`config.mk`:
```
export PLATFORM = asap7
export DESIGN_NAME = mult8_seq_controller
export DESIGN_NICKNAME = d
export VERILOG_FILES = /design/src/rtl/mult8_seq_controller_pkg.sv /design/src/rtl/mult8_seq_controller_csa8b.sv /design/src/rtl/mult8_seq_controller.sv
export SDC_FILE = /design/constraint.sdc
export NUM_CORES = 1
export LEC_CHECK = 0
export BUFFER_PORTS_ARGS = -buffer_cell BUFx2_ASAP7_75t_R
export CORE_UTILIZATION = 58
export CORNER = WC
export DETAILED_ROUTE_END_ITERATION = 16
export PLACE_DENSITY = 0.81
export SYNTH_ARGS = -nofsm -noshare
export SYNTH_HDL_FRONTEND = slang
export SYNTH_SLANG_ARGS = --single-unit
```
`constraint.sdc`:
```
# times in ps, capacitances in fF
create_clock -name clk -period 650 [get_ports clk]
set_clock_uncertainty 15 [all_clocks]
set_input_delay 162.5 -clock clk [delete_from_list [all_inputs] [get_ports clk]]
set_output_delay 162.5 -clock clk [all_outputs]
set_load 1 [all_outputs]
```
`src/rtl/mult8_seq_controller_pkg.sv`:
```
// Shared constants for the sequenced ALU operations.
// State encodings and operand/iteration sizes used by the multiply path.
package mult8_seq_controller_pkg;

    localparam int MUL_WIDTH = 8;
    localparam int MUL_ITER  = 8;
    localparam int MUL_CNT_W = $clog2(MUL_ITER);

    typedef enum logic [1:0] {
        IDLE = 2'd0,
        RUN  = 2'd1,
        DONE = 2'd2
    } mul_state_e;

endpackage

```
`src/rtl/mult8_seq_controller_csa8b.sv`:
```
// csa8b: 8-bit carry-select adder, two nibbles, upper nibble precomputed
// for both carries. Ports: a_i, b_i, cin_i -> sum_o, cout_o.
module mult8_seq_controller_csa8b (
    input  logic [7:0] a_i,
    input  logic [7:0] b_i,
    input  logic       cin_i,
    output logic [7:0] sum_o,
    output logic       cout_o
);

    logic [4:0] lo_s;
    logic [4:0] hi_s0;
    logic [4:0] hi_s1;

    always_comb begin
        lo_s  = {1'b0, a_i[3:0]} + {1'b0, b_i[3:0]} + {4'b0, cin_i};
        hi_s0 = {1'b0, a_i[7:4]} + {1'b0, b_i[7:4]};
        hi_s1 = {1'b0, a_i[7:4]} + {1'b0, b_i[7:4]} + 5'd1;
    end

    // Low-nibble carry picks the precomputed upper half.
    assign sum_o  = lo_s[4] ? {hi_s1[3:0], lo_s[3:0]}
                            : {hi_s0[3:0], lo_s[3:0]};
    assign cout_o = lo_s[4] ? hi_s1[4] : hi_s0[4];

endmodule

```
`src/rtl/mult8_seq_controller.sv`:
```
// Sequential 8x8 unsigned shift-and-add multiplier on one shared csa8b.
// Ports: clk, rst, in, store_A, store_B, start -> product, busy, done.
module mult8_seq_controller
    import mult8_seq_controller_pkg::*;
#(
    parameter int WIDTH = MUL_WIDTH,
    parameter int ITER  = MUL_ITER
) (
    input  logic               clk,
    input  logic               rst,
    input  logic [WIDTH-1:0]   in,
    input  logic               store_A,
    input  logic               store_B,
    input  logic               start,
    output logic [2*WIDTH-1:0] product,
    output logic               busy,
    output logic               done
);

    localparam int CW = $clog2(ITER);

    mul_state_e     state_q, state_d;
    logic [WIDTH-1:0] a_q, a_d;
    logic [WIDTH-1:0] b_q, b_d;
    logic [WIDTH-1:0] m_q, m_d;
    logic [WIDTH-1:0] hi_q, hi_d;
    logic [WIDTH-1:0] lo_q, lo_d;
    logic [CW-1:0]    cnt_q, cnt_d;

    logic [WIDTH-1:0] addend;
    logic [WIDTH-1:0] sum;
    logic             cout;

    assign addend = lo_q[0] ? m_q : '0;

    mult8_seq_controller_csa8b u_add (
        .a_i    (hi_q),
        .b_i    (addend),
        .cin_i  (1'b0),
        .sum_o  (sum),
        .cout_o (cout)
    );

    always_comb begin
        state_d = state_q;
        a_d     = a_q;
        b_d     = b_q;
        m_d     = m_q;
        hi_d    = hi_q;
        lo_d    = lo_q;
        cnt_d   = cnt_q;

        unique case (state_q)
            IDLE: begin
                if (start) begin
                    // m_q snapshots A so a same-cycle store_A
                    // only affects the next operation.
                    hi_d    = '0;
                    lo_d    = b_q;
                    m_d     = a_q;
                    cnt_d   = '0;
                    state_d = RUN;
                end
            end
            RUN: begin
                // Carry-out becomes the top bit of the shift.
                {hi_d, lo_d} = {cout, sum, lo_q[WIDTH-1:1]};
                cnt_d        = cnt_q + 1'b1;
                if (cnt_q == CW'(ITER - 1)) begin
                    state_d = DONE;
                end
            end
            DONE: begin
                state_d = IDLE;
            end
            default: begin
                state_d = IDLE;
            end
        endcase

        if (state_q != RUN) begin
            if (store_A) a_d = in;
            if (store_B) b_d = in;
        end
    end

    always_ff @(posedge clk) begin
        if (rst) begin
            state_q <= IDLE;
            a_q     <= '0;
            b_q     <= '0;
            m_q     <= '0;
            hi_q    <= '0;
            lo_q    <= '0;
            cnt_q   <= '0;
        end else begin
            state_q <= state_d;
            a_q     <= a_d;
            b_q     <= b_d;
            m_q     <= m_d;
            hi_q    <= hi_d;
            lo_q    <= lo_d;
            cnt_q   <= cnt_d;
        end
    end

    assign product = {hi_q, lo_q};
    assign busy    = (state_q == RUN);
    assign done    = (state_q == DONE);

endmodule

```
==> results of run 1 <==
==> power breakdown <==
part	internal, mW	total, mW	switching, mW
Clock	0.0204	0.0410	0.0205
Sequential	0.0691	0.0725	0.00324
Combinational	0.0106	0.0212	0.0103
==> sequential cells by signal, summed over array words and instances, names as in the netlist <==
signal,count
b_q,8
state_q,2
m_q,8
a_q,8
hi_q,8
lo_q,8
cnt_q,3
==> cell usage after synthesis (all sizes together) <==
| library cell | number | area, um2 |
|---|---|---|
| AOI211 | 7 | 1.22 |
| OAI22 | 4 | 0.583 |
| OAI21 | 3 | 0.350 |
| AND3 | 3 | 0.262 |
| NAND2 | 22 | 2.04 |
| OA211 | 33 | 3.85 |
| OR3 | 6 | 0.525 |
| OR4 | 1 | 0.117 |
| OA21 | 5 | 0.510 |
| AOI221 | 1 | 0.204 |
| NAND3 | 1 | 0.160 |
| BUF | 44 | 3.78 |
| NOR2 | 8 | 0.816 |
| AND5 | 1 | 0.117 |
| INV | 33 | 1.44 |
| OR2 | 2 | 0.204 |
| MAJ | 2 | 0.262 |
| AND2 | 4 | 0.350 |
| XOR2 | 1 | 0.160 |
| XNOR2 | 6 | 0.991 |
| AOI22 | 1 | 0.146 |
| AO221 | 1 | 0.160 |
| NOR3 | 1 | 0.292 |
| FA | 4 | 0.816 |
| AO22 | 1 | 0.131 |
| AO21 | 21 | 1.84 |
| DFFHQN | 45 | 13.1 |
| AO32 | 4 | 0.467 |
==> cell usage in the layout, fill, tap and decap left out <==
| cell | count |
|---|---|
| AND2x2 | 4 |
| AND3x1 | 3 |
| AND5x1 | 1 |
| AO21x1 | 21 |
| AO221x2 | 1 |
| AO22x1 | 1 |
| AO32x1 | 4 |
| AOI211x1 | 7 |
| AOI221x1 | 1 |
| AOI22x1 | 1 |
| BUFx2 | 39 |
| BUFx24 | 1 |
| BUFx4f | 1 |
| DFFHQNx1 | 45 |
| FAx1 | 4 |
| INVx1 | 33 |
| MAJx2 | 2 |
| NAND2x1 | 20 |
| NAND2x2 | 2 |
| NAND3x1 | 1 |
| NOR2x1 | 6 |
| NOR2x2 | 2 |
| NOR3x2 | 1 |
| OA211x2 | 33 |
| OA21x2 | 5 |
| OAI21x1 | 3 |
| OAI22x1 | 4 |
| OR2x2 | 1 |
| OR2x4 | 1 |
| OR3x1 | 6 |
| OR4x2 | 1 |
| XNOR2x1 | 2 |
| XNOR2x2 | 4 |
| XOR2x2 | 1 |
==> routing by layer <==
layer	wire length [um]	GRT usage	vias to the layer above	share of wire
M7	0	0	-	0
M6	0	0	0	0
M5	13	0.0193	0	0.024
M4	42	0.0270	19	0.077
M3	264	0.139	100	0.48
M2	226	0.174	1180	0.41
M1	-	-	855	-
==> worst max-delay path: stages, from the launching register on <==
cell and delay (ps):
DFFHQNx1 116, INVx1 77, NAND2x2 66, INVx1 22, BUFx2 33
==> kinds of logic (layout without fill, tap and decap cells) <==
group | Yosys count | after routing | synth area share
AOI/OAI and AO/OA | 81 | 81 | 0.271
xor gates and xnor gates | 7 | 7 | 0.0330
adders and majority gates | 6 | 6 | 0.0309
buffers and inverters | 77 | 74 | 0.149
DFF | 45 | 45 | 0.376
and+or+nand+nor | 49 | 49 | 0.140
==> metrics by stage <==
step                      hold slack, ps  utilization  setup WS, ps
after detailed placement            62.9        0.604           103
after floorplan                     60.0            -          93.7
after CTS                           61.8        0.620          75.7
after global placement              62.1        0.604           115
after global routing                65.7        0.620          51.6
final                               61.7        0.620          73.2
==> worst max-delay path by stage <==
stage	to	slack [ps]
2_1_floorplan	hi_q[4]	94
3_3_place_gp	hi_q[6]	115
3_5_place_dp	hi_q[6]	103
4_1_cts	busy	76
5_1_grt	busy	52
6_report	busy	73
==> cell type report <==
cell class / instances / share of cell area
multi-input cells: 143 / 0.458
well taps: 56 / 0.0451
inverters: 33 / 0.0399
flip-flops and latches: 45 / 0.363
clock buffers: 7 / 0.0254
repair buffers: 34 / 0.0685
==> flow_summary.toml, run 1 <==
[drt]
drt-pass1-iter-count = 4
viasPerCell = 6.77
wire_per_inst_um = 1.72
ant_nets = 0
drc_errors = 0
first_iter_violations = 49
wl_um = 546
dr_total_vias = 2154

[placement]
dpl_cell_area_um2 = 35.3
io_buffers = 30
place_congestion = 0.553
placedCellCount = 311
hpwl_um = 418

[critical_path]
crit_type = "flip-flop to output port"
start_kind = "flip-flop"
setup.worst_path.start = "state_q[0]"
ff2ff_setup_slack_ps = 98
cp_max_fo = 13
required_ps = 473
r2r-start = "lo_q[0]"
worst_ep_arrival_time_ps = 399
worstReg2RegEnd = "hi_q[6]"
end_kind = "output port"
reg2reg_depth = 7

[sta]
hold_violations = 0
max_freq_mhz = 1730
fin_crit_ps = 577
tns_ps = 0
maxSlewViolCount = 0
grt_setup_unrepaired = "false"
slew-limit-headroom = 0.380
setup_viol = 0
tightestPinTransition_ps = 198
period_share = 0.887

[synthesis]
syn_nets = 282
synthesis.area_um2 = 34.9
netlist_instances = 265
synth.avg_cell_area_um2 = 0.132
ys_types = 36
yosysSeqAreaShare = 0.376
ys.warnings.count = 1
ys_ff_latch = 45

[min_path]
hold-path-endpoint = "hi_q[1]"
hold_start = "hi_q[1]"
hold_class = "flip-flop to flip-flop"
min_path_cells = 1

[floorplanning]
initial_core_util = 0.598
die_w_um = 9.76
fp.dieArea_um2 = 95.2
dieHeight_um = 9.76
ios = 31
std_cell_rows = 28
core_area_um2 = 58.4

[global_route]
grtUsageTotal = 0.0740
grt_pass1_vias = 1965
grt_pass1_wl_um = 928
grt_max_degree = 29
grt_overflow = 0

[final_layout]
diodes = 0
finish.instance_area_um2 = 36.2
multiInputGateArea_um2 = 16.6
layout.nets = 279
drive_above_1_share = 0.378
area_delta_synth_final_pct = 3.59
regArea_um2 = 13.1
n_fill_cell = 304
fin_cells = 318

[power_and_ir_drop]
cellLeakagePower_nw = 412
power.total_uw = 135
p_per_area_mw_per_mm2 = 3720
ir_worst_vdd_uv = 973

[clocking]
ctsHtreeMaxLevel = 2
postCtsHoldBufs = 0
cts_resized = 0
cts_root_buffer = "BUFx2"
cts_sinks = 45
cts_tree = "built"
clk_latency_ps = 83
max-clock-path-buffers = 2
cts_post_setup_buffers_inserted = 0
clk_pin_slew_ps = 64
numCtsBuffers = 5

[status]
status = "completed"

[flow_run]
cap_violations = 0
(Power assumes the default switching activity.)
==> inputs of run 2 (changes only) <==
--- a/config.mk
+++ b/config.mk
@@ -5,11 +5,12 @@
 export SDC_FILE = /design/constraint.sdc
 export NUM_CORES = 1
 export LEC_CHECK = 0
-export BUFFER_PORTS_ARGS = -buffer_cell BUFx2_ASAP7_75t_R
+export BUFFER_PORTS_ARGS = -buffer_cell BUFx4_ASAP7_75t_R
 export CORE_UTILIZATION = 58
 export CORNER = WC
 export DETAILED_ROUTE_END_ITERATION = 16
 export PLACE_DENSITY = 0.81
+export RECOVER_POWER = 50
 export SYNTH_ARGS = -nofsm -noshare
 export SYNTH_HDL_FRONTEND = slang
 export SYNTH_SLANG_ARGS = --single-unit
==> run 2 against run 1 <==
  * Design area up 2.6%
  * Fmax down 2.7%
  * First-iteration DRC count up 53%
  * Register-to-register slack better by 16 ps
  * Utilization up 1.6 points
  * Total power up 0.97%
  * Wire length up 2.2%
  * Critical path depth unchanged
==> flow_summary.toml, run 2 (synthesized netlist as in run 1, its figures left out) <==
[critical_path]
path_cells = "INVx1 -> NAND2x2 -> INVx1 -> BUFx4"
crit_top_cell = "INVx1"
reg2reg_depth = 8
cpMaxStageDelayCell = "DFFHQNx1"
required_ps = 473
crit_buf_inv = 3
end_kind = "output port"
r2r-start = "lo_q[0]"
worst_path_largest_cell_delay_ps = 116
cp_top_family = "buffers and inverters"
cp_max_fo = 13
cp.depth = 4
start_kind = "flip-flop"
worst_ep_arrival_time_ps = 415
crit_type = "flip-flop to output port"
setup.worst_path.start = "state_q[0]"

[power_and_ir_drop]
power.total_uw = 136
cellLeakagePower_nw = 450
p_per_area_mw_per_mm2 = 3660
ir_worst_vdd_uv = 1080

[clocking]
clk_latency_ps = 83
ctsHtreeMaxLevel = 2
cts_root_buffer = "BUFx2"
cts_sinks = 45
cts_tree = "built"
cts_resized = 0
numCtsBuffers = 5
postCtsHoldBufs = 0
max-clock-path-buffers = 2
cts_post_setup_buffers_inserted = 0
clk_pin_slew_ps = 62

[placement]
place_congestion = 0.557
hpwl_um = 420
io_buffers = 30
placedCellCount = 312

[drt]
m2Wirelength_um = 231
m3_length_um = 275
drc_errors = 0
drt-pass1-iter-count = 3
wire_per_inst_um = 1.75
dr_total_vias = 2165
highest_layer = "M5"
ant_nets = 0
dr_wl_m4_um = 38
viasPerCell = 6.79
first_iter_violations = 75
wl_um = 558

[status]
status = "completed"

[min_path]
hold_start = "hi_q[1]"
hold_class = "flip-flop to flip-flop"
min_path_cells = 1

[global_route]
grt_pass1_wl_um = 941
grt_overflow = 0
grt_pass1_vias = 2039
grtUsageTotal = 0.0746
grt_max_degree = 27

[floorplanning]
dieHeight_um = 9.76
std_cell_rows = 28
initial_core_util = 0.598
fp.dieArea_um2 = 95.2
die_w_um = 9.76
core_area_um2 = 58.4
ios = 31

[sta]
hold_violations = 0
max_freq_mhz = 1690
fin_crit_ps = 593
tightestPinTransition_ps = 202
tns_ps = 0
maxSlewViolCount = 0
setup_viol = 0
slew-limit-headroom = 0.368
grt_setup_unrepaired = "false"
period_share = 0.912

[final_layout]
diodes = 0
layout.nets = 280
drive_above_1_share = 0.380
mostFrequentLayoutCell = "DFFHQNx1"
area_delta_synth_final_pct = 6.31
final_cell_mix = "DFFHQNx1 (45), INVx1 (33), OA211x2 (33)"
n_fill_cell = 305
fin_cells = 319
fin_util = 0.636

[flow_run]
cap_violations = 0
run 2: cell types whose count changed in the layout (fill, tap and decap cells not counted):
cell and delta:
BUFx2 -29, BUFx4 +30
run 2: layout make-up:
cell class,count,area (um2),share of cell area
Tap cell,56,1.63,0.0440
Inverter,33,1.44,0.0389
Multi-Input combinational cell,143,16.6,0.447
Sequential cell,45,13.1,0.353
Clock buffer,7,0.919,0.0247
Timing Repair Buffer,35,3.43,0.0923
run 2: report_power, final:
group	switching [mW]	internal, mW	total, mW
Sequential	0.00333	0.0691	0.0726
Combinational	0.0104	0.0119	0.0226
Clock	0.0203	0.0204	0.0408
Total	0.0340	0.102	0.136
run 2: final timing paths:
kind         endpoint  slack, ps
max reg2reg   hi_q[6]        113
min           hi_q[1]         63
max              busy         57
min reg2reg   hi_q[1]         63
run 2: stage by stage:
step,cell area (um2),worst slack (ps),hold slack [ps]
3_5_place_dp,36.2,120,63.0
6_report,37.1,57.4,63.2
4_1_cts,37.1,54.5,63.7
3_3_place_gp,36.2,127,63.9
2_1_floorplan,34.9,93.7,60.0
5_1_grt,37.1,36.2,66.9
run 2: routing by layer:
metal  track usage  vias up
M2           0.174     1171
M3           0.142      114
M1               -      858
M7               0        -
M6               0        0
M4          0.0287       22
M5          0.0189        0
==> inputs of run 3 (changes only) <==
--- a/config.mk
+++ b/config.mk
@@ -6,10 +6,10 @@
 export NUM_CORES = 1
 export LEC_CHECK = 0
 export BUFFER_PORTS_ARGS = -buffer_cell BUFx4_ASAP7_75t_R
-export CORE_UTILIZATION = 58
+export CORE_UTILIZATION = 45
 export CORNER = WC
 export DETAILED_ROUTE_END_ITERATION = 16
-export PLACE_DENSITY = 0.81
+export PLACE_DENSITY = 0.66
 export RECOVER_POWER = 50
 export SYNTH_ARGS = -nofsm -noshare
 export SYNTH_HDL_FRONTEND = slang
==> constraint.sdc (replaced) <==
# times in ps, capacitances in fF
create_clock -name clk -period 650 [get_ports clk]
set_clock_uncertainty 15 [all_clocks]
set_input_delay 32.5 -clock clk [delete_from_list [all_inputs] [get_ports clk]]
set_output_delay 32.5 -clock clk [all_outputs]
set_load 1 [all_outputs]
==> run 3 against run 2 <==
  * Register-to-register slack worse by 27 ps
  * Sequential share of layout area fell by 1.6 points
  * Flip-flop and latch count stayed put
  * Sequential power barely moved
  * Total power grew 3.5%
  * Final cell count is 8.2% higher
  * Wire length increased by 5.9%
  * Critical endpoint is now hi_q[6]
  * Highest routed layer unchanged
==> flow_summary.toml, run 3 (synthesized netlist as in run 1, its figures left out) <==
[critical_path]
crit_buf_inv = 1
ff2ff_setup_slack_ps = 87
worst_ep_arrival_time_ps = 612
path_cells = "OR3x1 -> INVx1 -> FAx1 -> OR4x2 -> OAI21x1 -> OA21x2 -> AND5x1 -> AO221x2"
cpMaxStageDelayCell = "DFFHQNx1"
crit_type = "flip-flop to flip-flop"
cp_max_fo = 7
worst_path_largest_cell_delay_ps = 134
end_kind = "flip-flop"
required_ps = 699
cp_top_family = "simple AND/OR/NAND/NOR gates"
start_kind = "flip-flop"

[placement]
dp_slack_ps = 105
io_buffers = 30
place_congestion = 0.526
hpwl_um = 426
placedCellCount = 319
dpl_cell_area_um2 = 36.4

[drt]
first_iter_violations = 62
viasPerCell = 6.54
drt-pass1-iter-count = 4
wl_um = 591
drc_errors = 0
ant_nets = 0
dr_total_vias = 2256
wire_per_inst_um = 1.71

[global_route]
grt_pass1_wl_um = 962
grtUsageTotal = 0.0656
grt_overflow = 0
grt_pass1_vias = 2022
grt_max_degree = 29

[clocking]
numCtsBuffers = 5
max-clock-path-buffers = 2
cts_root_buffer = "BUFx2"
clk_pin_slew_ps = 73
cts_tree = "built"
cts_resized = 0
cts_sinks = 45
clk_latency_ps = 88
ctsHtreeMaxLevel = 2

[power_and_ir_drop]
p_per_area_mw_per_mm2 = 3620
power.total_uw = 141
ir_worst_vdd_uv = 873
cellLeakagePower_nw = 468

[floorplanning]
core_area_um2 = 75.6
ios = 31
dieHeight_um = 10.8
fp.dieArea_um2 = 117
std_cell_rows = 32
die_w_um = 10.8
initial_core_util = 0.462

[final_layout]
fin_util = 0.514
drive_above_1_share = 0.416
finish.instance_area_um2 = 38.9
layout.nets = 297
diodes = 0
mostFrequentLayoutCell = "DFFHQNx1"
final_cell_mix = "DFFHQNx1 (45), INVx1 (33), OA211x2 (33)"
fin_cells = 345
area_delta_synth_final_pct = 11.3
n_fill_cell = 420

[sta]
period_share = 0.867
fin_crit_ps = 563
grt_setup_unrepaired = "false"
hold_violations = 0
fin_ws_ps = 86.6
maxSlewViolCount = 0
setup_viol = 0
tightestPinTransition_ps = 229
hold_ws_ps = 8.30
tns_ps = 0
max_freq_mhz = 1770
slew-limit-headroom = 0.283

[min_path]
hold_class = "primary input to flip-flop"

[flow_run]
cap_violations = 0

[status]
status = "completed"
==> run 3: cell types whose count changed in the layout (fill, tap and decap cells not counted) <==
cell and change:
BUFx2 +17, NAND2x2 -1, NAND2x1 +1, CKINVDCx5p33 +1
==> run 3: path summary, 6_finish.rpt <==
| check | endpoint | cells after the start | startpoint |
|---|---|---|---|
| worst max register to register | hi_q[6] | 8 | lo_q[0] |
| worst min register to register | hi_q[1] | 1 | hi_q[1] |
| worst min-delay path | lo_q[0] | 4 | rst |
| worst max-delay path | hi_q[6] | 8 | lo_q[0] |
==> run 3: what timing repair did <==
action                                  4_1_cts  5_1_grt
hold buffers                                 10        8
endpoints found under the hold margin        23       16
setup buffers                                 0        0
endpoints found under the setup margin        0        0
==> run 3: routing by layer <==
layer / GRT usage / part of all wire / routed length [um]
M2: 0.157 / 0.42 / 250
M3: 0.121 / 0.48 / 281
M4: 0.0253 / 0.069 / 41
M5: 0.0178 / 0.029 / 17
M6: 0 / 0 / 0
M7: 0 / 0 / 0
==> run 3: cell type report <==
cell class	count	area, um2	share of cell area
clock buffer	7	0.919	0.0236
clock inverter	1	0.321	0.00826
inverter	33	1.44	0.0371
multi-input combinational	143	16.5	0.425
sequential	45	13.1	0.338
tap	64	1.87	0.0480
timing repair buffer	52	4.67	0.120
==> run 3: tightest hold or removal path, cell delays in order <==
cell,delay [ps]
BUFx2,19
BUFx4,33
BUFx2,40
AOI211x1,20
==> run 3: power breakdown <==
group          total [mW]  leakage [nW]  internal, mW  switching [mW]
Clock              0.0443          18.4        0.0215          0.0228
Combinational      0.0237           327        0.0129          0.0105
Sequential         0.0727           122        0.0692         0.00340
